## src/rtl/uart_pkt_pkg.sv

```systemverilog
// Shared definitions for the UART frame controller: state encoding, header bytes, error codes.
package uart_pkt_pkg;

    typedef enum logic [2:0] {
        ST_IDLE,
        ST_HEAD1,
        ST_CMD,
        ST_LEN,
        ST_DATA,
        ST_CHK
    } state_t;

    localparam logic [7:0] HEAD0 = 8'hA5;
    localparam logic [7:0] HEAD1 = 8'h5A;

    typedef enum logic [1:0] {
        ERR_NONE    = 2'd0,
        ERR_CHK     = 2'd1,
        ERR_TIMEOUT = 2'd2,
        ERR_LEN     = 2'd3
    } err_code_t;

    function automatic logic [31:0] timeout_cycles(input int unsigned clk_freq,
                                                   input int unsigned timeout_us);
        return 32'((clk_freq / 1_000_000) * timeout_us);
    endfunction

endpackage

```

## src/rtl/uart_gap_timer.sv

```systemverilog
// Inter-byte gap counter: counts while enabled, pulses expire for one cycle at TIMEOUT_CNT.
module uart_gap_timer #(
    parameter logic [31:0] TIMEOUT_CNT = 32'd50_000
) (
    input  logic sys_clk,
    input  logic sys_rst_n,
    input  logic clr,
    input  logic en,
    output logic expire
);

    logic [31:0] cnt;

    // Saturating so a lingering enable cannot wrap into a second expiry
    always_ff @(posedge sys_clk or negedge sys_rst_n) begin
        if (!sys_rst_n) begin
            cnt <= '0;
        end else if (clr) begin
            cnt <= '0;
        end else if (en && (cnt != TIMEOUT_CNT)) begin
            cnt <= cnt + 32'd1;
        end
    end

    assign expire = en && (cnt == TIMEOUT_CNT);

endmodule

```

## src/rtl/uart_pkt_ctrl.sv

```systemverilog
// Frame controller: A5 5A CMD LEN payload CHK, with checksum, length and gap-timeout recovery.
module uart_pkt_ctrl
    import uart_pkt_pkg::*;
#(
    parameter int unsigned CLK_FREQ   = 50_000_000,
    parameter int unsigned TIMEOUT_US = 1000,
    parameter int unsigned MAX_LEN    = 255
) (
    input  logic       sys_clk,
    input  logic       sys_rst_n,
    input  logic       rx_valid_i,
    input  logic [7:0] rx_data_i,
    output logic       pkt_start_o,
    output logic [7:0] pkt_cmd_o,
    output logic [7:0] pkt_len_o,
    output logic       pkt_data_valid_o,
    output logic [7:0] pkt_data_o,
    output logic       pkt_done_o,
    output logic       pkt_err_o,
    output logic [1:0] err_code_o,
    output logic       busy_o
);

    localparam logic [31:0] TIMEOUT_CNT = timeout_cycles(CLK_FREQ, TIMEOUT_US);
    localparam logic [8:0]  MAX_LEN_W   = 9'(MAX_LEN);

    state_t    state, state_n;
    err_code_t err_q, err_n;
    logic [7:0] cmd_q, cmd_n;
    logic [7:0] sum_q, sum_n;
    logic [7:0] rem_q, rem_n;
    logic [7:0] pkt_cmd_n, pkt_len_n, pkt_data_n;
    logic       start_n, dv_n, done_n, perr_n;
    logic       expire;

    uart_gap_timer #(
        .TIMEOUT_CNT (TIMEOUT_CNT)
    ) u_gap_timer (
        .sys_clk   (sys_clk),
        .sys_rst_n (sys_rst_n),
        .clr       (rx_valid_i || (state == ST_IDLE)),
        .en        (state != ST_IDLE),
        .expire    (expire)
    );

    always_comb begin
        state_n    = state;
        err_n      = err_q;
        cmd_n      = cmd_q;
        sum_n      = sum_q;
        rem_n      = rem_q;
        pkt_cmd_n  = pkt_cmd_o;
        pkt_len_n  = pkt_len_o;
        pkt_data_n = pkt_data_o;
        start_n    = 1'b0;
        dv_n       = 1'b0;
        done_n     = 1'b0;
        perr_n     = 1'b0;

        // A byte arriving on the expiry cycle takes priority over the timeout
        if (rx_valid_i) begin
            unique case (state)
                ST_IDLE: begin
                    if (rx_data_i == HEAD0) state_n = ST_HEAD1;
                end
                ST_HEAD1: begin
                    if (rx_data_i == HEAD1)      state_n = ST_CMD;
                    else if (rx_data_i != HEAD0) state_n = ST_IDLE;
                end
                ST_CMD: begin
                    cmd_n   = rx_data_i;
                    sum_n   = rx_data_i;
                    state_n = ST_LEN;
                end
                ST_LEN: begin
                    if ({1'b0, rx_data_i} > MAX_LEN_W) begin
                        perr_n  = 1'b1;
                        err_n   = ERR_LEN;
                        state_n = ST_IDLE;
                    end else begin
                        pkt_cmd_n = cmd_q;
                        pkt_len_n = rx_data_i;
                        start_n   = 1'b1;
                        err_n     = ERR_NONE;
                        sum_n     = sum_q + rx_data_i;
                        rem_n     = rx_data_i;
                        state_n   = (rx_data_i == 8'd0) ? ST_CHK : ST_DATA;
                    end
                end
                ST_DATA: begin
                    dv_n       = 1'b1;
                    pkt_data_n = rx_data_i;
                    sum_n      = sum_q + rx_data_i;
                    rem_n      = rem_q - 8'd1;
                    if (rem_q == 8'd1) state_n = ST_CHK;
                end
                ST_CHK: begin
                    if (rx_data_i == sum_q) begin
                        done_n = 1'b1;
                    end else begin
                        perr_n = 1'b1;
                        err_n  = ERR_CHK;
                    end
                    state_n = ST_IDLE;
                end
                default: state_n = ST_IDLE;
            endcase
        end else if (expire) begin
            state_n = ST_IDLE;
            if (state != ST_HEAD1) begin
                perr_n = 1'b1;
                err_n  = ERR_TIMEOUT;
            end
        end
    end

    always_ff @(posedge sys_clk or negedge sys_rst_n) begin
        if (!sys_rst_n) begin
            state            <= ST_IDLE;
            err_q            <= ERR_NONE;
            cmd_q            <= '0;
            sum_q            <= '0;
            rem_q            <= '0;
            pkt_start_o      <= 1'b0;
            pkt_cmd_o        <= '0;
            pkt_len_o        <= '0;
            pkt_data_valid_o <= 1'b0;
            pkt_data_o       <= '0;
            pkt_done_o       <= 1'b0;
            pkt_err_o        <= 1'b0;
            busy_o           <= 1'b0;
        end else begin
            state            <= state_n;
            err_q            <= err_n;
            cmd_q            <= cmd_n;
            sum_q            <= sum_n;
            rem_q            <= rem_n;
            pkt_start_o      <= start_n;
            pkt_cmd_o        <= pkt_cmd_n;
            pkt_len_o        <= pkt_len_n;
            pkt_data_valid_o <= dv_n;
            pkt_data_o       <= pkt_data_n;
            pkt_done_o       <= done_n;
            pkt_err_o        <= perr_n;
            busy_o           <= (state_n != ST_IDLE);
        end
    end

    assign err_code_o = err_q;

endmodule

```

## config.mk

```make
export PLATFORM = asap7
export DESIGN_NAME = uart_pkt_ctrl
export DESIGN_NICKNAME = d
export VERILOG_FILES = /design/src/rtl/uart_pkt_pkg.sv /design/src/rtl/uart_gap_timer.sv /design/src/rtl/uart_pkt_ctrl.sv
export SDC_FILE = /design/constraint.sdc
export NUM_CORES = 1
export LEC_CHECK = 0
export BUFFER_PORTS_ARGS = -buffer_cell BUFx4_ASAP7_75t_R
export CORE_MARGIN = 2
export CORE_UTILIZATION = 30
export CORNER = BC
export CTS_CLUSTER_SIZE = 25
export DETAILED_ROUTE_END_ITERATION = 6
export GPL_ROUTABILITY_DRIVEN = 0
export PLACE_DENSITY = 0.57
export RECOVER_POWER = 25
export SLEW_MARGIN = 20
export SYNTH_ARGS = -nofsm -noshare
export SYNTH_HDL_FRONTEND = slang
export SYNTH_HIERARCHICAL = 1
export SYNTH_MINIMUM_KEEP_SIZE = 0
export SYNTH_SLANG_ARGS = --single-unit
```

## constraint.sdc

```tcl
# times in ps, capacitances in fF
create_clock -name sys_clk -period 630 [get_ports sys_clk]
set_clock_uncertainty 20 [all_clocks]
set_input_delay 94.5 -clock sys_clk [delete_from_list [all_inputs] [get_ports sys_clk]]
set_output_delay 94.5 -clock sys_clk [all_outputs]
set_load 2 [all_outputs]
```

==> results of run 1 <==
Yosys cell counts, types with 5 or more instances:
master	n	area share [%]
INVx1	63	3.7
MAJx2	5	0.88
AO32x1	5	0.78
AND5x1	11	1.7
XNOR2x2	7	1.5
OAI21x1	26	4.0
AND4x1	13	1.8
OR4x1	19	2.6
AND3x1	30	3.5
DFFASRHQNx1	90	46
AO21x1	45	5.3
AND2x2	20	2.3
OR2x2	9	1.1
BUFx2	27	2.6
OA211x2	15	2.3
NAND2x1	26	3.0
AOI21x1	5	0.78
OR5x1	7	1.1
NOR2x1	24	2.8
OA21x2	19	2.6
OR3x1	27	3.2
flip-flops by register name, summed over array words and instances (netlist names):
signal	count
sum_q	8
busy_o	1
pkt_done_o	1
pkt_err_o	1
pkt_cmd_o	8
rem_q	8
err_code_o	2
state	3
u_gap_timer/cnt	32
cmd_q	8
pkt_start_o	1
pkt_len_o	8
pkt_data_valid_o	1
pkt_data_o	8
cell families after synthesis:
family          after synthesis  synth area share, %
simple gates                191                 24.1
compound gates              129                 18.5
buf+inv                     103                 7.92
flops                        90                 45.5
xor+xnor                     11                 2.37
fa+ha+maj                     7                 1.42
other cells                   2                0.117
power by group through the flow:
stage                     sequential, mW  combinational (mW)  clock, mW
after CTS                          0.271               0.235      0.145
after global placement             0.276               0.232          0
after floorplan                    0.269               0.183          0
after global routing               0.274               0.245      0.150
after detailed placement           0.276               0.234          0
final                              0.271               0.234      0.143
worst register-to-register path: stages (launching register included):
cell         delay, ps
DFFASRHQNx1         63
OR5x1               45
OR5x1               48
OR2x2               23
OR3x1               43
OR4x1               38
OA211x2             28
routing by layer:
layer	up-vias	share of wire (%)	global-route usage (%)
M3	273	50	9.95
M4	31	7.1	1.34
M5	0	1.5	1.01
M1	1972	-	-
M2	3076	41	11.6
M7	-	0	0.0290
M6	0	0	0
layout make-up:
| type | instances | area (um2) | share of cell area, % |
|---|---|---|---|
| Clock buffer | 10 | 1.15 | 1.35 |
| Clock inverter | 6 | 1.09 | 1.28 |
| Inverter | 68 | 3.06 | 3.58 |
| Multi-Input combinational cell | 338 | 34.8 | 40.6 |
| Sequential cell | 90 | 34.1 | 39.9 |
| Tap cell | 114 | 3.32 | 3.88 |
| Tie cell | 90 | 3.94 | 4.60 |
| Timing Repair Buffer | 41 | 4.16 | 4.85 |
path summary, 6_finish.rpt:
kind                               startpoint             endpoint  slack, ps
setup / recovery           u_gap_timer/cnt[0]  u_gap_timer/cnt[19]        317
hold / removal                  err_code_o[0]        err_code_o[0]         21
setup reg to reg           u_gap_timer/cnt[0]  u_gap_timer/cnt[19]        317
hold reg to reg                 err_code_o[0]        err_code_o[0]         21
max in group asynchronous           sys_rst_n  u_gap_timer/cnt[11]        444
min in group asynchronous           sys_rst_n         pkt_cmd_o[5]         81
through the flow:
step,cell area [um2],utilization [%],hold WS (ps)
final,85.6,35.4,20.9
after global routing,85.6,35.4,22.7
after CTS,85.6,35.4,21.1
after detailed placement,83.4,34.5,20.7
after global placement,83.4,34.5,21.1
after floorplan,78.8,-,17.1
==> out/metrics.csv, run 1 <==
stage;metric;value;unit
status;status;finished clean;
timing;hold_viol;0;
route;m2_length;669;um
synthesis;avgSynthCellArea;0.141;um2
worst_setup_path;end_kind;flip-flop;
placed_design;post-place-ws;280;ps
synthesis;syn-cell-area;74.9;um2
worst_setup_path;crit_cells;6;
synthesis;ys.flop_type;DFFASRHQNx1;
route;routed_via_density;7.07;
min_path;hold_class;flip-flop to flip-flop;
route;route.detailed.wl_per_inst;2.13;um
power;power_density;7560;mW/mm2
floorplanning;fp.dieW;19.8;um
timing;tightest_slew;303;ps
global_routing;grt_usage;4.92;%
synthesis;yosysWarnings;33;
placed_design;port_buffers;41;
synthesis;syn_inst;533;
timing;post-route-period-util;49.7;%
timing;drv_slew;0;
cells_and_area;n_antenna_cell;0;
worst_setup_path;crit_type;flip-flop to flip-flop;
cts;clock_sinks;90;
route;routed_wl;1.62;mm
cts;clock_path_buffers;2;
cts;root_buffer;BUFx4;
route;vias;5352;
worst_setup_path;critPathMaxStageDelay;63;ps
power;netSwitchingPower;0.237;mW
power;leakagePower;40.2;nW
placed_design;hpwlAfterDp;1.13;mm
cts;htreeDepth;3;
timing;tns;0;ps
synthesis;ys_seq_area_share;45.5;%
floorplanning;io_pins;42;
floorplanning;dieArea;392;um2
timing;fmax;3190;MHz
floorplanning;std_cell_rows;57;
global_routing;grt_pass1_vias;4744;
synthesis;synthArstFlopShare;100;%
cells_and_area;fin_nets;651;
flow_run;cap_violations;0;
floorplanning;die_h;19.8;um
worst_setup_path;reg2reg_depth;6;
floorplanning;coreArea;242;um2
cts;cts_setup_buffers;0;
cells_and_area;drive_gt1_share;22.6;%
cells_and_area;final_cell_mix;DFFASRHQNx1 (90), TIEHIx1 (90), INVx1 (63);
cts;cts_made_buffers;9;
min_path;holdPathStages;1;
timing;period_minus_slack;313;ps
timing;relSlewSlack;5.20;%
cts;cts_tree;done;
timing;rsz0062_at_grt;false;
worst_setup_path;crit_slowest_cell;DFFASRHQNx1;
worst_setup_path;crit_arrival;338;ps
synthesis;synth_cell_types;40;
placed_design;placed_cells;741;
worst_setup_path;cp-start-kind;flip-flop;
power;p_comb_share;36.1;%
timing;fin_ws;317;ps
route;ant_nets;0;
cts;cts.clk_slew.worst_paths;23;ps
cts;holdBufCountCts;0;
worst_setup_path;critical-path-top-delay-family;simple AND/OR/NAND/NOR gates;
synthesis;yosys_register_bits;90;
worst_setup_path;path_buf_inv;0;
route;wl_m4;115;um
route;dr.first_iter.drc_count;185;
global_routing;grt_pass1_wl;2.53;mm
cells_and_area;instances_no_fill;757;
route;drc;0;
timing;setup_viol;0;
floorplanning;initial_utilization;31.0;%
cts;cts_resized;0;
global_routing;grt_max_degree;91;
cells_and_area;syn_to_final_growth;14.3;%
power;internal_power;0.410;mW
worst_setup_path;path_cells;OR5x1 > OR5x1 > OR2x2 > OR3x1 > OR4x1 > OA211x2;
cells_and_area;nFillCells;1109;
power;ir_drop;3.13;mV
power;total_power;0.648;mW
worst_setup_path;cp_max_fo;10;
power;pwr-share-clk;22.1;%
power;seqPwrFrac;41.9;%
power;switching_share;36.6;%
route;m3_length;805;um
worst_setup_path;crit_top_cell;OR5x1;
worst_setup_path;worst-endpoint-required;655;ps
global_routing;grt-ovfl-total;0;
route;firstDrtPassIters;3;
cts;clk_latency;51;ps
(Power assumes the default switching activity.)
==> run 2, diff against run 1 <==
clock period = 320 ps   (was 630 ps; I/O delays follow)
==> run 2 against run 1 <==
  * Die area unchanged
  * Critical path depth unchanged
  * Sequential power up 97%
  * Power up 97%
  * Critical endpoint is now u_gap_timer/cnt[26]
  * Cell count up 2.2%
  * First-iteration DRC count unchanged
  * Hold slack worse by 15 ps
  * Non-clock buffer count up 17
  * Utilization up 0.85 points
  * Flip-flop and latch count unchanged
==> out/metrics.csv, run 2 (synthesis gave the netlist of run 1 again) <==
stage;metric;value;unit;change
cts;clk_latency;52;ps;was 51 ps
worst_setup_path;end_kind;flip-flop;;unchanged
placed_design;hpwlAfterDp;1.14;mm;was 1.13 mm
global_routing;grt_pass1_wl;2.58;mm;was 2.53 mm
route;routed_via_density;6.96;;was 7.07
worst_setup_path;cp-endpoint;u_gap_timer/cnt[26];;was u_gap_timer/cnt[19]
route;drc;0;;unchanged
worst_setup_path;reg2reg_depth;6;;unchanged
worst_setup_path;crit_type;flip-flop to flip-flop;;unchanged
worst_setup_path;rr_startpoint;u_gap_timer/cnt[3];;was u_gap_timer/cnt[0]
global_routing;grt_pass1_vias;4876;;was 4744
worst_setup_path;cp-startpoint;u_gap_timer/cnt[3];;was u_gap_timer/cnt[0]
cts;cts_setup_buffers;0;;unchanged
cells_and_area;n_antenna_cell;0;;unchanged
worst_setup_path;crit_slowest_cell;DFFASRHQNx1;;unchanged
worst_setup_path;cp-start-kind;flip-flop;;unchanged
global_routing;grt_use_m2;11.8;%;was 11.6%
route;m2_length;642;um;was 669 um
flow_run;cap_violations;0;;unchanged
worst_setup_path;ff2ff_setup_slack;25;ps;was 317 ps
cts;cts_made_buffers;9;;unchanged
floorplanning;coreArea;242;um2;unchanged
cts;clock_sinks;90;;unchanged
global_routing;grtUsagem4;1.47;%;was 1.34%
floorplanning;std_cell_rows;57;;unchanged
worst_setup_path;path_buf_inv;0;;unchanged
timing;relSlewSlack;6.41;%;was 5.20%
min_path;hold_class;input port to flip-flop;;was flip-flop to flip-flop
route;ant_nets;0;;unchanged
worst_setup_path;path_cells;OR5x1 > OR5x1 > OR4x1 > OR4x1 > OAI21x1 > OA211x2;;was OR5x1 > OR5x1 > OR2x2 > OR3x1 > OR4x1 > OA211x2
floorplanning;initial_utilization;31.0;%;unchanged
cts;htreeDepth;3;;unchanged
worst_setup_path;critPathMaxStageDelay;55;ps;was 63 ps
global_routing;grt-ovfl-total;0;;unchanged
floorplanning;io_pins;42;;unchanged
floorplanning;dieArea;392;um2;unchanged
cells_and_area;final_cell_mix;DFFASRHQNx1 (90), TIEHIx1 (90), INVx1 (63);;unchanged
route;dr.first_iter.drc_count;185;;unchanged
global_routing;busiest_layer;M2;;unchanged
power;total_power;1.28;mW;was 0.648 mW
route;vias;5389;;was 5352
cells_and_area;syn_to_final_growth;17.0;%;was 14.3%
route;wl_m4;140;um;was 115 um
timing;rsz0062_at_grt;false;;unchanged
timing;period_minus_slack;295;ps;was 313 ps
global_routing;grt_util_m3;10.1;%;was 9.95%
cts;cts_tree;done;;unchanged
power;power_density;14600;mW/mm2;was 7560 mW/mm2
global_routing;grt_usage;5.03;%;was 4.92%
cts;cts.clk_slew.worst_paths;23;ps;about the same
global_routing;grt_max_degree;91;;unchanged
timing;fin_ws;25.3;ps;was 317 ps
route;routed_wl;1.60;mm;was 1.62 mm
worst_setup_path;critical-path-top-delay-family;simple AND/OR/NAND/NOR gates;;unchanged
worst_setup_path;r2r-end;u_gap_timer/cnt[26];;was u_gap_timer/cnt[19]
cells_and_area;top_register;u_gap_timer/cnt;;unchanged
placed_design;port_buffers;41;;unchanged
route;firstDrtPassIters;4;;was 3
power;ir_drop;5.10;mV;was 3.13 mV
timing;setup_viol;0;;unchanged
cts;root_buffer;BUFx4;;unchanged
timing;fmax;3390;MHz;was 3190 MHz
status;status;finished clean;;unchanged
placed_design;post-place-ws;25.7;ps;was 280 ps
worst_setup_path;cp_max_fo;6;;was 10
timing;drv_slew;0;;unchanged
cells_and_area;largest_reg_flops;32;;unchanged
floorplanning;die_h;19.8;um;unchanged
route;m3_length;795;um;was 805 um
cts;clock_path_buffers;2;;unchanged
worst_setup_path;crit_cells;6;;unchanged
cells_and_area;fin_nets;668;;was 651
timing;hold_viol;0;;unchanged
worst_setup_path;worst-endpoint-required;339;ps;was 655 ps
route;route.detailed.wl_per_inst;2.07;um;was 2.13 um
worst_setup_path;crit_arrival;314;ps;was 338 ps
cells_and_area;drive_gt1_share;24.5;%;was 22.6%
floorplanning;fp.dieW;19.8;um;unchanged
timing;tns;0;ps;unchanged
timing;post-route-period-util;92.1;%;was 49.7%
timing;tightest_slew;299;ps;was 303 ps
power;leakagePower;41.9;nW;was 40.2 nW
==> run 2: per-layer routing <==
| metal | up-vias | part of all wire [%] |
|---|---|---|
| M3 | 350 | 50 |
| M7 | - | 0 |
| M6 | 0 | 0 |
| M5 | 0 | 1.6 |
| M4 | 30 | 8.7 |
| M1 | 2006 | - |
| M2 | 3003 | 40 |
==> run 2: tightest hold or removal path, cell delays in order <==
cell and delay [ps]:
BUFx4 21, OA21x2 16, NOR2x1 6
==> run 2: repair_timing <==
action / in CTS / in global routing
endpoints found under the hold margin: 9 / 3
hold buffers: 3 / 3
gates resized for setup: 0 / 0
==> run 2: cell type report <==
class | count | area [um2]
Sequential cell | 90 | 34.1
Tie cell | 90 | 3.94
Inverter | 68 | 3.06
Clock inverter | 7 | 1.92
Tap cell | 114 | 3.32
Fill cell | 1114 | 154
Clock buffer | 9 | 0.919
Timing Repair Buffer | 58 | 5.61
Multi-Input combinational cell | 338 | 34.8
==> run 2: worst min-delay path by stage <==
stage / slack, ps / start / to / cells after the start
6_report: 5 / rx_valid_i / err_code_o[1] / 3
5_1_grt: 3 / rx_valid_i / state[0] / 2
4_1_cts: 0.8 / rx_data_i[5] / pkt_data_o[5] / 2
3_5_place_dp: 22 / err_code_o[0] / err_code_o[0] / 1
3_3_place_gp: 23 / err_code_o[0] / err_code_o[0] / 1
2_1_floorplan: 11 / sys_rst_n / busy_o / 0
==> run 2: metrics by stage <==
stage          util [%]  instance area, um2  std cells  hold WS [ps]
6_report           36.3                87.7        774          5.46
5_1_grt            36.3                87.7        774          3.44
4_1_cts            36.2                87.5        771         0.776
3_5_place_dp       34.9                84.4        752          22.1
3_3_place_gp       34.9                84.4        752          23.0
2_1_floorplan         -                78.8        621          11.1
==> run 2: where the power goes <==
part	internal, mW	leakage [nW]	total, mW	switching [mW]
logic	0.256	30.5	0.465	0.209
clock network	0.0936	1.46	0.280	0.187
registers	0.448	9.94	0.533	0.0847
==> run 3, diff against run 2 <==
CELL_PAD_IN_SITES_DETAIL_PLACEMENT = 1   (was default)
CELL_PAD_IN_SITES_GLOBAL_PLACEMENT = 2   (was default)
PLACE_DENSITY = 0.61   (was 0.57)
clock period = 330 ps   (was 320 ps; I/O delays follow)
==> run 3 against run 2 <==
  * Combinational power decreased by 3%
  * Count of clock-buffer cells in the layout increased by 2
  * Wire length increased by 10%
  * Clock power decreased by 9.3%
  * Cell area decreased by 2.1%
  * Fmax decreased by 1.4%
  * Flip-flop and latch count unchanged
  * Critical endpoint unchanged
==> out/metrics.csv, run 3 (synthesis gave the netlist of run 1 again) <==
stage;metric;value;unit;change
floorplanning;fp.dieW;19.8;um;unchanged
route;wl_m4;87;um;was 140 um
worst_setup_path;r2r-end;u_gap_timer/cnt[26];;unchanged
power;leakagePower;41.1;nW;was 41.9 nW
route;routed_via_density;7.01;;was 6.96
route;ant_nets;0;;unchanged
floorplanning;io_pins;42;;unchanged
timing;fin_ws;31.3;ps;was 25.3 ps
cells_and_area;nFillCells;1392;;was 1114
global_routing;grt_usage;5.49;%;was 5.03%
placed_design;port_buffers;41;;unchanged
flow_run;cap_violations;0;;unchanged
cts;cts_setup_buffers;0;;unchanged
worst_setup_path;ff2ff_setup_slack;31;ps;was 25 ps
worst_setup_path;path_cells;OR5x1 > OR5x1 > OR4x1 > OR4x1 > OAI21x1 > OA211x2;;unchanged
floorplanning;std_cell_rows;57;;unchanged
cts;cts_tree;done;;unchanged
worst_setup_path;worst-endpoint-required;345;ps;was 339 ps
worst_setup_path;crit_slowest_cell;DFFASRHQNx1;;unchanged
timing;setup_viol;0;;unchanged
global_routing;grt_max_degree;91;;unchanged
cells_and_area;syn_to_final_growth;14.5;%;was 17.0%
global_routing;grt-ovfl-total;0;;unchanged
cells_and_area;drive_gt1_share;23.5;%;was 24.5%
power;total_power;1.22;mW;was 1.28 mW
cts;root_buffer;BUFx4;;unchanged
timing;tightest_slew;320;ps;was 299 ps
worst_setup_path;critical-path-top-delay-family;simple AND/OR/NAND/NOR gates;;unchanged
route;m2_length;805;um;was 642 um
timing;drv_slew;0;;unchanged
min_path;holdPathStages;2;;was 3
worst_setup_path;end_kind;flip-flop;;unchanged
placed_design;post-place-ws;28.6;ps;was 25.7 ps
cts;clock_sinks;90;;unchanged
cells_and_area;final_cell_mix;DFFASRHQNx1 (90), TIEHIx1 (90), INVx1 (63);;unchanged
worst_setup_path;reg2reg_depth;6;;unchanged
timing;relSlewSlack;0.0295;%;was 6.41%
global_routing;grt_pass1_vias;4988;;was 4876
cells_and_area;fin_nets;659;;was 668
cts;holdBufCountCts;0;;was 3
global_routing;grt_pass1_wl;2.77;mm;was 2.58 mm
worst_setup_path;crit_arrival;314;ps;about the same
cts;cts.clk_slew.worst_paths;23;ps;about the same
cells_and_area;n_antenna_cell;0;;unchanged
cells_and_area;top_register;u_gap_timer/cnt;;unchanged
timing;period_minus_slack;299;ps;was 295 ps
timing;hold_viol;0;;unchanged
timing;post-route-period-util;90.5;%;was 92.1%
min_path;hold_class;input port to flip-flop;;unchanged
timing;tns;0;ps;unchanged
route;firstDrtPassIters;4;;unchanged
cts;htreeDepth;3;;unchanged
timing;rsz0062_at_grt;false;;unchanged
route;routed_wl;1.77;mm;was 1.60 mm
worst_setup_path;cp-start-kind;flip-flop;;unchanged
power;ir_drop;4.33;mV;was 5.10 mV
floorplanning;dieArea;392;um2;unchanged
floorplanning;coreArea;242;um2;unchanged
worst_setup_path;critPathMaxStageDelay;56;ps;was 55 ps
cts;cts_resized;0;;unchanged
route;route.detailed.wl_per_inst;2.31;um;was 2.07 um
route;vias;5361;;was 5389
floorplanning;die_h;19.8;um;unchanged
power;power_density;14200;mW/mm2;was 14600 mW/mm2
cts;cts_made_buffers;9;;unchanged
worst_setup_path;cp_max_fo;6;;unchanged
cells_and_area;largest_reg_flops;32;;unchanged
min_path;whs_endpoint;pkt_data_o[0];;was err_code_o[1]
floorplanning;initial_utilization;31.0;%;unchanged
timing;fmax;3350;MHz;was 3390 MHz
min_path;min-delay-start;rx_data_i[0];;was rx_valid_i
route;dr.first_iter.drc_count;105;;was 185
cts;clock_path_buffers;2;;unchanged
cts;clk_latency;50;ps;was 52 ps
worst_setup_path;crit_type;flip-flop to flip-flop;;unchanged
placed_design;hpwlAfterDp;1.25;mm;was 1.14 mm
worst_setup_path;rr_startpoint;u_gap_timer/cnt[2];;was u_gap_timer/cnt[3]
status;status;finished clean;;unchanged
route;drc;0;;unchanged
route;m3_length;836;um;was 795 um
worst_setup_path;path_buf_inv;0;;unchanged
## run 3: changes by cell type in the layout (fill, tap and decap cells not counted)
cell          previous run  this run
BUFx12                   0         1
BUFx2                    7         2
CKINVDCx6p67             3         0
INVx4                    0         2
INVx3                    1         2
BUFx3                   10         7
CKINVDCx10               1         0
CKINVDCx5p33             1         0
## run 3: worst max path at each step
stage	from	to	slack, ps	depth (start not counted)
floorplan	rx_data_i[1]	sum_q[6]	48	11
global placement	rx_data_i[1]	sum_q[6]	30	11
detailed placement	rx_data_i[1]	sum_q[6]	29	11
CTS	u_gap_timer/cnt[2]	u_gap_timer/cnt[26]	32	6
global route	u_gap_timer/cnt[2]	u_gap_timer/cnt[26]	25	6
finish	u_gap_timer/cnt[2]	u_gap_timer/cnt[26]	31	6
## run 3: layout make-up
cell class | instances | area [um2] | area share (%)
inverter | 68 | 3.06 | 3.57
tap | 114 | 3.32 | 3.87
clock buffer | 11 | 1.22 | 1.43
multi-input combinational | 338 | 34.8 | 40.5
timing repair buffer | 49 | 4.91 | 5.73
tie | 90 | 3.94 | 4.59
clock inverter | 5 | 0.452 | 0.527
sequential | 90 | 34.1 | 39.8
## run 3: per-stage QoR
stage	utilization [%]	std cells	hold slack (ps)	cell area, um2
floorplan	-	621	12.6	78.8
global placement	34.8	749	18.7	84.2
detailed placement	34.8	749	18.8	84.2
CTS	35.5	765	2.10	85.8
global route	35.5	765	2.04	85.8
finish	35.5	765	4.84	85.8
## run 3: routing by layer
layer  up-vias  part of all wire [%]  track usage, %
M1        1987                     -               -
M2        3152                    46            13.7
M3         190                    47            10.6
M4          32                   4.9            1.06
M5           0                   2.0            1.35
M6           0                     0               0
M7           -                     0               0
## run 3: where the power goes
group	switching [mW]	leakage [nW]	internal, mW
clock network	0.154	1.30	0.100
registers	0.0817	9.94	0.435
logic	0.202	29.9	0.247
total	0.438	41.1	0.782
